### src/rtl/mux4_rr_arbiter_pkg.sv
// Shared definitions for the 4-way round-robin select arbiter.
package mux4_rr_arbiter_pkg;

  localparam int NUM_REQ = 4;

  typedef enum logic {
    ST_IDLE = 1'b0,
    ST_OWN  = 1'b1
  } arbState_t;

  function automatic logic [NUM_REQ-1:0] oneHot(input logic [1:0] idx);
    return NUM_REQ'(1) << idx;
  endfunction

endpackage

### src/rtl/mux4_rr_arbiter_if.sv
// Requester-side bus of the arbiter: request/data lanes in, grant/select/data out.
interface mux4_rr_arbiter_if #(
  parameter int WIDTH = 8
);
  import mux4_rr_arbiter_pkg::*;

  logic [NUM_REQ-1:0]       req;
  logic [NUM_REQ*WIDTH-1:0] data_in;
  logic [NUM_REQ-1:0]       grant;
  logic [1:0]               sel;
  logic                     busy;
  logic [WIDTH-1:0]         data_out;

  modport master (
    output req, data_in,
    input  grant, sel, busy, data_out
  );

  modport slave (
    input  req, data_in,
    output grant, sel, busy, data_out
  );

endinterface

### src/rtl/mux4_rr_arbiter_rr_pick4.sv
// Combinational round-robin picker: first set request after 'last', optionally skipping one index.
module rr_pick4
  import mux4_rr_arbiter_pkg::*;
(
  input  logic [NUM_REQ-1:0] req,
  input  logic [1:0]         last,
  input  logic               exclEn,
  input  logic [1:0]         exclIdx,
  output logic               found,
  output logic [1:0]         idx
);

  logic [1:0] cand;

  // Offsets 1..4 wrap naturally in two bits, so 'last' itself is tried last.
  always_comb begin
    found = 1'b0;
    idx   = 2'd0;
    cand  = 2'd0;
    for (int k = 1; k <= NUM_REQ; k++) begin
      cand = last + 2'(k);
      if (!found && req[cand] && !(exclEn && cand == exclIdx)) begin
        found = 1'b1;
        idx   = cand;
      end
    end
  end

endmodule

### src/rtl/mux4_rr_arbiter.sv
// Round-robin owner of a shared 4:1 select path with bounded hold time and lane forwarding.
module mux4_rr_arbiter
  import mux4_rr_arbiter_pkg::*;
#(
  parameter int WIDTH    = 8,
  parameter int MAX_HOLD = 16,
  parameter int CNT_W    = 5
) (
  input  logic             clk,
  input  logic             rst,
  mux4_rr_arbiter_if.slave bus
);

  localparam bit               PREEMPT_EN = (MAX_HOLD != 0);
  localparam logic [CNT_W-1:0] HOLD_LIM   = CNT_W'(MAX_HOLD);

  arbState_t          state;
  logic [1:0]         lastIdx;
  logic [1:0]         selReg;
  logic [NUM_REQ-1:0] grantReg;
  logic               busyReg;
  logic [CNT_W-1:0]   holdCnt;

  logic               ownerReleased;
  logic               othersPending;
  logic               preemptNow;
  logic               handover;
  logic               pickFound;
  logic [1:0]         pickIdx;

  assign ownerReleased = !bus.req[selReg];
  assign othersPending = |(bus.req & ~grantReg);
  assign preemptNow    = PREEMPT_EN && (holdCnt == HOLD_LIM) && othersPending;
  assign handover      = (state == ST_OWN) && (ownerReleased || preemptNow);

  // On handover the search restarts just past the outgoing owner, which is never re-picked.
  rr_pick4 uPick (
    .req     (bus.req),
    .last    ((state == ST_OWN) ? selReg : lastIdx),
    .exclEn  (state == ST_OWN),
    .exclIdx (selReg),
    .found   (pickFound),
    .idx     (pickIdx)
  );

  always_ff @(posedge clk or posedge rst) begin
    if (rst) begin
      state    <= ST_IDLE;
      lastIdx  <= 2'd3;
      selReg   <= 2'd0;
      grantReg <= '0;
      busyReg  <= 1'b0;
      holdCnt  <= '0;
    end else begin
      case (state)
        ST_IDLE: begin
          if (pickFound) begin
            state    <= ST_OWN;
            selReg   <= pickIdx;
            grantReg <= oneHot(pickIdx);
            busyReg  <= 1'b1;
            holdCnt  <= CNT_W'(1);
          end
        end
        ST_OWN: begin
          if (handover) begin
            lastIdx <= selReg;
            if (pickFound) begin
              selReg   <= pickIdx;
              grantReg <= oneHot(pickIdx);
              holdCnt  <= CNT_W'(1);
            end else begin
              state    <= ST_IDLE;
              grantReg <= '0;
              busyReg  <= 1'b0;
              holdCnt  <= '0;
            end
          end else if (PREEMPT_EN && holdCnt != HOLD_LIM) begin
            holdCnt <= holdCnt + CNT_W'(1);
          end
        end
        default: state <= ST_IDLE;
      endcase
    end
  end

  assign bus.grant    = grantReg;
  assign bus.sel      = selReg;
  assign bus.busy     = busyReg;
  assign bus.data_out = busyReg ? bus.data_in[selReg*WIDTH +: WIDTH] : '0;

endmodule

### src/flat_wrapper.sv
// flat-port wrapper written by rule: the top's interface ports become plain ports
module mux4_rr_arbiter_flat import mux4_rr_arbiter_pkg::*;
#(
  parameter int WIDTH    = 8,
  parameter int MAX_HOLD = 16,
  parameter int CNT_W    = 5
)
  (clk, rst, bus_req, bus_data_in, bus_grant, bus_sel, bus_busy, bus_data_out);
  mux4_rr_arbiter_if #(.WIDTH(WIDTH)) bus_i ();
  input  logic clk;
  input  logic rst;
  input wire logic [$bits(bus_i.req)-1:0] bus_req;
  input wire logic [$bits(bus_i.data_in)-1:0] bus_data_in;
  output wire logic [$bits(bus_i.grant)-1:0] bus_grant;
  output wire logic [$bits(bus_i.sel)-1:0] bus_sel;
  output wire logic [$bits(bus_i.busy)-1:0] bus_busy;
  output wire logic [$bits(bus_i.data_out)-1:0] bus_data_out;
  assign bus_i.req = bus_req;
  assign bus_i.data_in = bus_data_in;
  assign bus_grant = bus_i.grant;
  assign bus_sel = bus_i.sel;
  assign bus_busy = bus_i.busy;
  assign bus_data_out = bus_i.data_out;
  mux4_rr_arbiter #(.WIDTH(WIDTH), .MAX_HOLD(MAX_HOLD), .CNT_W(CNT_W)) u_core (.clk(clk), .rst(rst), .bus(bus_i));
endmodule
### config.mk
export PLATFORM = asap7
export DESIGN_NAME = mux4_rr_arbiter_flat
export DESIGN_NICKNAME = d
export VERILOG_FILES = /design/src/rtl/mux4_rr_arbiter_pkg.sv /design/src/rtl/mux4_rr_arbiter_if.sv /design/src/rtl/mux4_rr_arbiter_rr_pick4.sv /design/src/rtl/mux4_rr_arbiter.sv /design/src/flat_wrapper.sv
export SDC_FILE = /design/constraint.sdc
export NUM_CORES = 1
export LEC_CHECK = 0
export ABC_AREA = 1
export BUFFER_PORTS_ARGS = -buffer_cell BUFx2_ASAP7_75t_R
export CAP_MARGIN = 20
export CORE_MARGIN = 2
export CORE_UTILIZATION = 59
export CORNER = WC
export DETAILED_ROUTE_END_ITERATION = 16
export PLACE_DENSITY = 0.95
export RECOVER_POWER = 50
export SKIP_LAST_GASP = 1
export SLEW_MARGIN = 0
export SYNTH_ARGS = -nofsm -noshare
export SYNTH_HDL_FRONTEND = slang
export SYNTH_HIERARCHICAL = 1
export SYNTH_MINIMUM_KEEP_SIZE = 0
export SYNTH_SLANG_ARGS = --single-unit
### constraint.sdc
# times in ps, capacitances in fF
create_clock -name clk -period 1677 [get_ports clk]
set_input_delay 167.7 -clock clk [delete_from_list [all_inputs] [get_ports clk]]
set_output_delay 167.7 -clock clk [all_outputs]
set_load 3 [all_outputs]
==> metrics.yaml, run 1 <==
status: "finished clean"
synth-seq-cells: 15
clock-sinks: 15
dr.pass1.iters: 3
port_buffers: 52
vias_per_cell: 6.15
die_y_um: 10.7
post_drt_wl_per_cell_um: 1.80
drc: 0
cts-hold-fix-buffers: 0
drive_above_1_share_pct: 44.1
r2r_slack_ps: 862
tritoncts: "done"
synth.avg_cell_area_um2: 0.119
ys.flop_type: "DFFASRHQNx1"
grt_pass1_wl_um: 927
dr_wl_m4_um: 75
crit_arrival_ps: 854
first_global_vias: 1895
num_antenna_cells: 0
highest_layer: "M5"
layout_min_cycle_time_ps: 815
cts_buffer_depth: 2
synthArstFlopShare_pct: 100
critPathCaptureType: "register"
yosysWarnings: 34
fin_crit_sh_pct: 48.6
clkTransAtPathRegs_ps: 41
die_area_um2: 115
cts_setup_buffers: 0
maxCapViolCount: 0
cp.required_ps: 1715
syn_inst: 223
fp-row-count: 24
grt-ovfl-total: 0
multi_input_area_um2: 18.5
wl_m2_um: 255
dpl.hpwl_um: 508
relSlewSlack_pct: 27.2
grt_util_all_layers_pct: 6.31
synthesis.area_um2: 26.5
cts-root-buf: "BUFx2"
max_freq_ghz: 1.23
ff_latch_area_um2: 5.69
ant_nets: 0
grt_start_max_net_pins: 22
hold_path_class: "register to register"
cts_resized: 0
htree_levels: 1
nNetsFinal: 325
clk_latency_ps: 65
drv_slew: 0
cts_buffers: 3
finalWirelength_um: 602
tns_ps: 0
io_pins: 53
rsz0062_at_grt: "false"
die_x_um: 10.7
synth_seq_area_share_pct: 21.4
wl_m3_um: 262
path_max_fanout: 21
final_cell_mix: "57 x BUFx2, 40 x OA21x2, 28 x NAND2x1"
drt_iter0_markers: 37
final_hold_viol_count: 0
report.final.setup_viol: 0
ys_types: 31
fin_skew_ps: 5.45
area.growth.synth_to_final_pct: 19.6
worst_pin_slew_ps: 233
start_util_pct: 61.6
route.vias.total: 2055
gp_congestion: 0.547
nFillCells: 224
crit_type: "register to register"
core-area_um2: 43.0
final_common_cell: "BUFx2"
critPathLaunchType: "register"
[final cells by class]
type | count | area share [%]
Timing Repair Buffer | 53 | 12.2
Clock buffer | 4 | 0.920
Sequential cell | 15 | 17.9
Multi-Input combinational cell | 171 | 58.3
Tap cell | 48 | 4.41
Inverter | 28 | 4.14
Tie cell | 15 | 2.07
[Yosys cell counts, types with 2 or more instances]
cell         count  share of area, %
OA21x2          40                15
NAND2x1         28               9.2
NOR2x1          27               8.9
INVx1           25               4.1
OAI21x1         22               9.7
DFFASRHQNx1     15                21
AND2x2           6               2.0
AOI21x1          6               2.6
NAND2x2          6               3.3
NOR2x2           6               3.3
OR3x1            5               1.6
AO21x1           4               1.3
BUFx2            4               1.1
NAND3x1          4               2.4
XOR2x2           4               2.4
AO21x2           2              0.77
AOI22x1          2               1.1
BUFx6f           2               1.1
OAI22x1          2               1.1
XNOR2x2          2               1.2
[metal layers]
metal | up-vias | track usage (%)
M6 | 0 | 0
M2 | 1079 | 15.3
M1 | 832 | -
M5 | 0 | 1.14
M4 | 8 | 2.40
M3 | 136 | 11.7
M7 | - | 0
[logic make-up after synthesis]
kind of cell / Yosys count / synth area share [%]
and+or+nand+nor: 85 / 32.8
AOI/OAI and AO/OA: 78 / 32.0
buffers and inverters: 36 / 8.63
DFF: 15 / 21.4
xor gates and xnor gates: 8 / 4.95
other: 1 / 0.165
[state kept, by name, summed over array words and instances (netlist names)]
name / cells
u_core/bus.busy: 1
u_core/bus.grant: 4
u_core/bus.sel: 2
u_core/holdCnt: 5
u_core/lastIdx: 2
u_core/state: 1
[final timing paths]
| path | to | startpoint | cells after the start |
|---|---|---|---|
| worst max-delay path | u_core/holdCnt[3]$_DFFE_PP0P_ | u_core/bus.sel[0]$_DFFE_PP0P_ | 11 |
| worst min-delay path | u_core/holdCnt[1]$_DFFE_PP0P_ | u_core/holdCnt[1]$_DFFE_PP0P_ | 1 |
| worst max register to register | u_core/holdCnt[3]$_DFFE_PP0P_ | u_core/bus.sel[0]$_DFFE_PP0P_ | 11 |
| worst min register to register | u_core/holdCnt[1]$_DFFE_PP0P_ | u_core/holdCnt[1]$_DFFE_PP0P_ | 1 |
| max in group asynchronous | u_core/lastIdx[1]$_DFFE_PP1P_ | rst | 2 |
| min in group asynchronous | u_core/holdCnt[0]$_DFFE_PP0P_ | rst | 2 |
[through the flow]
stage	cells	setup WS, ps	utilization, %	area (µm²)	hold WS, ps
2_1_floorplan	237	938	-	27.1	84.1
3_3_place_gp	330	901	73.1	31.5	86.4
3_5_place_dp	330	877	73.1	31.5	88.4
4_1_cts	334	870	73.8	31.8	87.5
5_1_grt	334	831	73.7	31.7	92.8
6_report	334	862	73.7	31.7	87.0
[worst max-delay path, cell delays in order, from the launching register on]
cell and delay [ps]:
DFFASRHQNx1 107, BUFx2 77, INVx1 131, XOR2x1 78, NAND2x2 36, AOI21x1 46, OAI21x1 43, OR3x1 68
AND2x2 45, AOI21x1 87, NAND3x1 43, NAND2x2 23
Power of run 1 is not shown: default switching activity piles up to over one toggle a cycle in this logic, so the estimate is an artifact.
==> inputs of run 2 (changes only) <==
--- a/config.mk
+++ b/config.mk
@@ -9,10 +9,10 @@
 export BUFFER_PORTS_ARGS = -buffer_cell BUFx2_ASAP7_75t_R
 export CAP_MARGIN = 20
 export CORE_MARGIN = 2
-export CORE_UTILIZATION = 59
+export CORE_UTILIZATION = 55
 export CORNER = WC
 export DETAILED_ROUTE_END_ITERATION = 16
-export PLACE_DENSITY = 0.95
+export PLACE_DENSITY = 0.9
 export RECOVER_POWER = 50
 export SKIP_LAST_GASP = 1
 export SLEW_MARGIN = 0
==> constraint.sdc (replaced) <==
# times in ps, capacitances in fF
create_clock -name clk -period 810 [get_ports clk]
set_input_delay 81 -clock clk [delete_from_list [all_inputs] [get_ports clk]]
set_output_delay 81 -clock clk [all_outputs]
set_load 3 [all_outputs]
==> metrics.yaml, run 2 (same netlist as run 1, synthesis figures left out) <==
status: "finished clean"
clock-sinks: 15  # unchanged
hold_path_class: "input port to asynchronous set/reset pin"
cts_buffer_depth: 2  # unchanged
layout_min_cycle_time_ps: 780  # -35.3 ps
vias_per_cell: 6.22  # +1.0%
first_global_vias: 1939  # +2.3%
grt_util_all_layers_pct: 5.86  # -0.45 points
cts_resized: 0  # unchanged
ant_nets: 0  # unchanged
tns_ps: 0  # unchanged
clkTransAtPathRegs_ps: 43  # +2 ps
finalWirelength_um: 576  # -4.3%
drt_iter0_markers: 58  # +57%
area.growth.synth_to_final_pct: 20.1
htree_levels: 1  # unchanged
grt_start_max_net_pins: 22  # unchanged
drv_slew: 0  # unchanged
relSlewSlack_pct: 26.9  # -0.35 points
fin_crit_sh_pct: 96.3  # +48 points
cp.required_ps: 848  # -867 ps
crit_arrival_ps: 818  # -35 ps
clk_latency_ps: 65  # about the same
final_hold_viol_count: 0  # unchanged
num_antenna_cells: 0  # unchanged
rsz0062_at_grt: "false"
cts_buffers: 3  # unchanged
die_y_um: 10.9  # +2.2%
largest_register_ffs: 5  # unchanged
drive_above_1_share_pct: 44.1  # about the same
path_max_fanout: 10  # -52%
max_freq_ghz: 1.28  # +4.5%
critPathCaptureType: "register"
dpl.hpwl_um: 492  # -3.0%
die_x_um: 10.9  # +2.2%
drc: 0  # unchanged
core-area_um2: 46.3  # +7.6%
dr.pass1.iters: 4  # +1
slowest_stage: "DFFASRHQNx1"
post_drt_wl_per_cell_um: 1.70  # -5.5%
final_common_cell: "BUFx2"
report.final.setup_viol: 0  # unchanged
nNetsFinal: 327  # +0.62%
fin_skew_ps: 6.39  # +0.941 ps
grt_pass1_wl_um: 941  # +1.5%
grt-ovfl-total: 0  # unchanged
maxCapViolCount: 0  # unchanged
crit_type: "register to register"
gp_congestion: 0.524  # -4.3%
io_pins: 53  # unchanged
critical_path.max_stage_delay_ps: 149  # +18 ps
cts-root-buf: "BUFx2"
cp_num_buf_inv: 1  # -1
worst_pin_slew_ps: 234  # +1.12 ps
final_cell_mix: "59 x BUFx2, 40 x OA21x2, 28 x NAND2x1"
critPathTopFamily: "simple AND/OR/NAND/NOR gates"
port_buffers: 52  # unchanged
cts_setup_buffers: 0  # unchanged
top_register: "u_core/holdCnt"
start_util_pct: 57.3  # -4.3 points
route.vias.total: 2101  # +2.2%
worstPathCellList: "NOR2x1, AO21x1, BUFx2, AND2x2, OAI21x1, NAND2x1, NAND2x1, OAI21x1, OR3x1, AND2x2, AOI21x1, NAND3x1, NAND2x2"
die_area_um2: 120  # +4.5%
tritoncts: "done"
critPathLaunchType: "register"
fp-row-count: 25  # +4.2%
cts-hold-fix-buffers: 0  # unchanged
-- run 2: changes by cell type in the layout (fill, tap and decap cells not counted) --
| cell | change |
|---|---|
| BUFx2 | +2 |
| INVx6 | -1 |
| INVx1 | +1 |
-- run 2: final cells by class --
class | instances | area, µm²
fill | 262 | 14.4
sequential | 15 | 5.69
inverter | 28 | 1.24
clock buffer | 4 | 0.292
tie | 15 | 0.656
timing repair buffer | 55 | 4.01
tap | 50 | 1.46
multi-input combinational | 171 | 18.5
-- run 2: worst register-to-register path: stages (launching register included) --
cell and delay (ps):
DFFASRHQNx1 149, NOR2x1 42, AO21x1 73, BUFx2 67, AND2x2 47, OAI21x1 28
NAND2x1 21, NAND2x1 23, OAI21x1 38, OR3x1 69, AND2x2 45, AOI21x1 88
NAND3x1 43, NAND2x2 23
-- run 2: path summary, 6_finish.rpt --
path / startpoint / to / slack, ps / cells past startpoint
hold / removal: rst / u_core/holdCnt[0]$_DFFE_PP0P_ / 60 / 2
min in group clk: u_core/holdCnt[1]$_DFFE_PP0P_ / u_core/holdCnt[1]$_DFFE_PP0P_ / 87 / 1
setup reg to reg: u_core/state$_DFF_PP0_ / u_core/holdCnt[3]$_DFFE_PP0P_ / 30 / 13
max in group asynchronous: rst / u_core/lastIdx[1]$_DFFE_PP1P_ / 655 / 2
setup / recovery: u_core/state$_DFF_PP0_ / u_core/holdCnt[3]$_DFFE_PP0P_ / 30 / 13
hold reg to reg: u_core/holdCnt[1]$_DFFE_PP0P_ / u_core/holdCnt[1]$_DFFE_PP0P_ / 87 / 1
-- run 2: metal layers --
metal  wire (µm)  global-route usage (%)  share of wire, %
M2           272                    15.5                47
M3           231                    9.89                40
M4            62                    1.88                11
M5             9                    1.15               1.6
M6             0                       0                 0
M7             0                       0                 0
-- run 2: stage by stage --
step                      instances  util [%]  setup slack, ps  hold WS (ps)  area (µm²)
after detailed placement        334      68.4             35.6          88.1        31.7
after global placement          334      68.4             45.4          86.1        31.7
after CTS                       338      69.0             34.0          60.8        32.0
final                           338      68.8             30.1          59.9        31.8
after floorplan                 237         -             70.7          84.1        27.1
after global routing            338      68.8             9.93          60.6        31.8
Power of run 2 is left out for the same reason.
==> inputs of run 3 (changes only) <==
--- a/config.mk
+++ b/config.mk
@@ -6,7 +6,7 @@
 export NUM_CORES = 1
 export LEC_CHECK = 0
 export ABC_AREA = 1
-export BUFFER_PORTS_ARGS = -buffer_cell BUFx2_ASAP7_75t_R
+export BUFFER_PORTS_ARGS = -buffer_cell BUFx3_ASAP7_75t_R
 export CAP_MARGIN = 20
 export CORE_MARGIN = 2
 export CORE_UTILIZATION = 55
==> metrics.yaml, run 3 (same netlist as run 1, synthesis figures left out) <==
status: "finished clean"
relSlewSlack_pct: 28.7  # +1.8 points
multi_input_area_um2: 18.5  # unchanged
rsz0062_at_grt: "false"
path_common_cell: "NOR2x1"
drc: 0  # unchanged
max_freq_ghz: 1.28  # -0.26%
num_antenna_cells: 0  # unchanged
dr_wl_m4_um: 68  # +9.7%
hold_slack_ps: 59.2  # -0.697 ps
hold_path_class: "input port to asynchronous set/reset pin"
tritoncts: "done"
maxCapViolCount: 0  # unchanged
cts_resized: 0  # unchanged
dpl.hpwl_um: 490  # -0.53%
report.final.setup_viol: 0  # unchanged
core-area_um2: 46.3  # unchanged
vias_per_cell: 6.24  # +0.43%
gp_congestion: 0.531  # +1.4%
path_max_fanout: 10  # unchanged
top_register: "u_core/holdCnt"
dr.pass1.iters: 3  # -1
cts-hold-fix-buffers: 0  # unchanged
place_ws_ps: 38.6  # +3.07 ps
ff_latch_area_um2: 5.69  # unchanged
critical_path.max_stage_delay_ps: 148  # -2 ps
grt_start_max_net_pins: 22  # unchanged
area.growth.synth_to_final_pct: 23.4
tns_ps: 0  # unchanged
crit_type: "register to register"
clk_latency_ps: 65  # about the same
drv_slew: 0  # unchanged
fin_ws_ps: 28.0  # -2.04 ps
cp.required_ps: 848  # about the same
cts-root-buf: "BUFx2"
cts_setup_buffers: 0  # unchanged
finalWirelength_um: 590  # +2.4%
io_pins: 53  # unchanged
clkTransAtPathRegs_ps: 45  # +2 ps
critPathCaptureType: "register"
htree_levels: 1  # unchanged
fin_skew_ps: 6.34  # -0.0523 ps
post_drt_wl_per_cell_um: 1.75  # +2.4%
first_global_vias: 1874  # -3.4%
die_y_um: 10.9  # unchanged
die_area_um2: 120  # unchanged
crit_arrival_ps: 820  # +2 ps
grt_util_all_layers_pct: 5.84  # -0.016 points
wl_m2_um: 270  # -0.74%
wl_m3_um: 243  # +5.2%
nNetsFinal: 327  # unchanged
final_hold_viol_count: 0  # unchanged
ant_nets: 0  # unchanged
clock-sinks: 15  # unchanged
critPathLaunchType: "register"
grt-ovfl-total: 0  # unchanged
route.vias.total: 2110  # +0.43%
layout_min_cycle_time_ps: 782  # +2.04 ps
final_common_cell: "BUFx3"
fin_crit_sh_pct: 96.5  # +0.25 points
nFillCells: 267  # +1.9%
drt_iter0_markers: 37  # -36%
worst_pin_slew_ps: 228  # -5.78 ps
reg2reg_depth: 13  # unchanged
grt_pass1_wl_um: 926  # -1.6%
final_cell_mix: "46 x BUFx3, 40 x OA21x2, 28 x NAND2x1"
cts_buffers: 3  # unchanged
cts_buffer_depth: 2  # unchanged
die_x_um: 10.9  # unchanged
start_util_pct: 57.3  # unchanged
drive_above_1_share_pct: 44.4  # +0.35 points
port_buffers: 52  # unchanged
largest_register_ffs: 5  # unchanged
worstPathCellList: "NOR2x1, AO21x1, BUFx2, NAND2x1, AND2x2, NOR2x1, NOR2x1, OAI21x1, OR3x1, AND2x2, AOI21x1, NAND3x1, NAND2x2"
post-route-util_pct: 70.7  # +1.9 points
fp-row-count: 25  # unchanged
slowest_stage: "DFFASRHQNx1"
-- run 3: changes by cell type in the layout (fill, tap and decap cells not counted) --
cell / change
INVx6: +1
BUFx10: +1
INVx1: -1
BUFx2: -47
BUFx3: +46
-- run 3: routing by layer --
metal	part of all wire [%]	vias up	GRT usage, %
M6	0	0	0
M7	0	-	0
M2	46	1121	15.0
M3	41	143	10.0
M4	12	9	2.51
M1	-	837	-
M5	1.2	0	0.848
-- run 3: worst paths after layout --
path / startpoint / endpoint / slack (ps)
worst max-delay path: u_core/state$_DFF_PP0_ / u_core/holdCnt[3]$_DFFE_PP0P_ / 28
worst min-delay path: rst / u_core/bus.busy$_DFFE_PP0P_ / 59
worst max register to register: u_core/state$_DFF_PP0_ / u_core/holdCnt[3]$_DFFE_PP0P_ / 28
worst min register to register: u_core/holdCnt[1]$_DFFE_PP0P_ / u_core/holdCnt[1]$_DFFE_PP0P_ / 86
max in group asynchronous: rst / u_core/lastIdx[1]$_DFFE_PP1P_ / 656
min in group clk: u_core/holdCnt[1]$_DFFE_PP0P_ / u_core/holdCnt[1]$_DFFE_PP0P_ / 86
-- run 3: final cells by class --
type                       count  share of cell area, %
sequential                    15                   17.4
tap                           50                   4.46
timing repair buffer          55                   14.3
clock buffer                   4                   1.29
tie                           15                   2.01
multi-input combinational    171                   56.6
inverter                      28                   4.01
-- run 3: critical path, delay by kind of cell (launching register included) --
family                 cells  cell delay [ps]
flip-flops                 1              148
AO/OA/AOI/OAI              3              200
buffers and inverters      1               68
AND/OR/NAND/NOR            9              336
-- run 3: metrics by stage --
stage	cell area [µm²]	instances
floorplan	27.1	237
global placement	32.4	334
detailed placement	32.4	334
CTS	32.8	338
global route	32.7	338
finish	32.7	338
Power of run 3 is left out for the same reason.
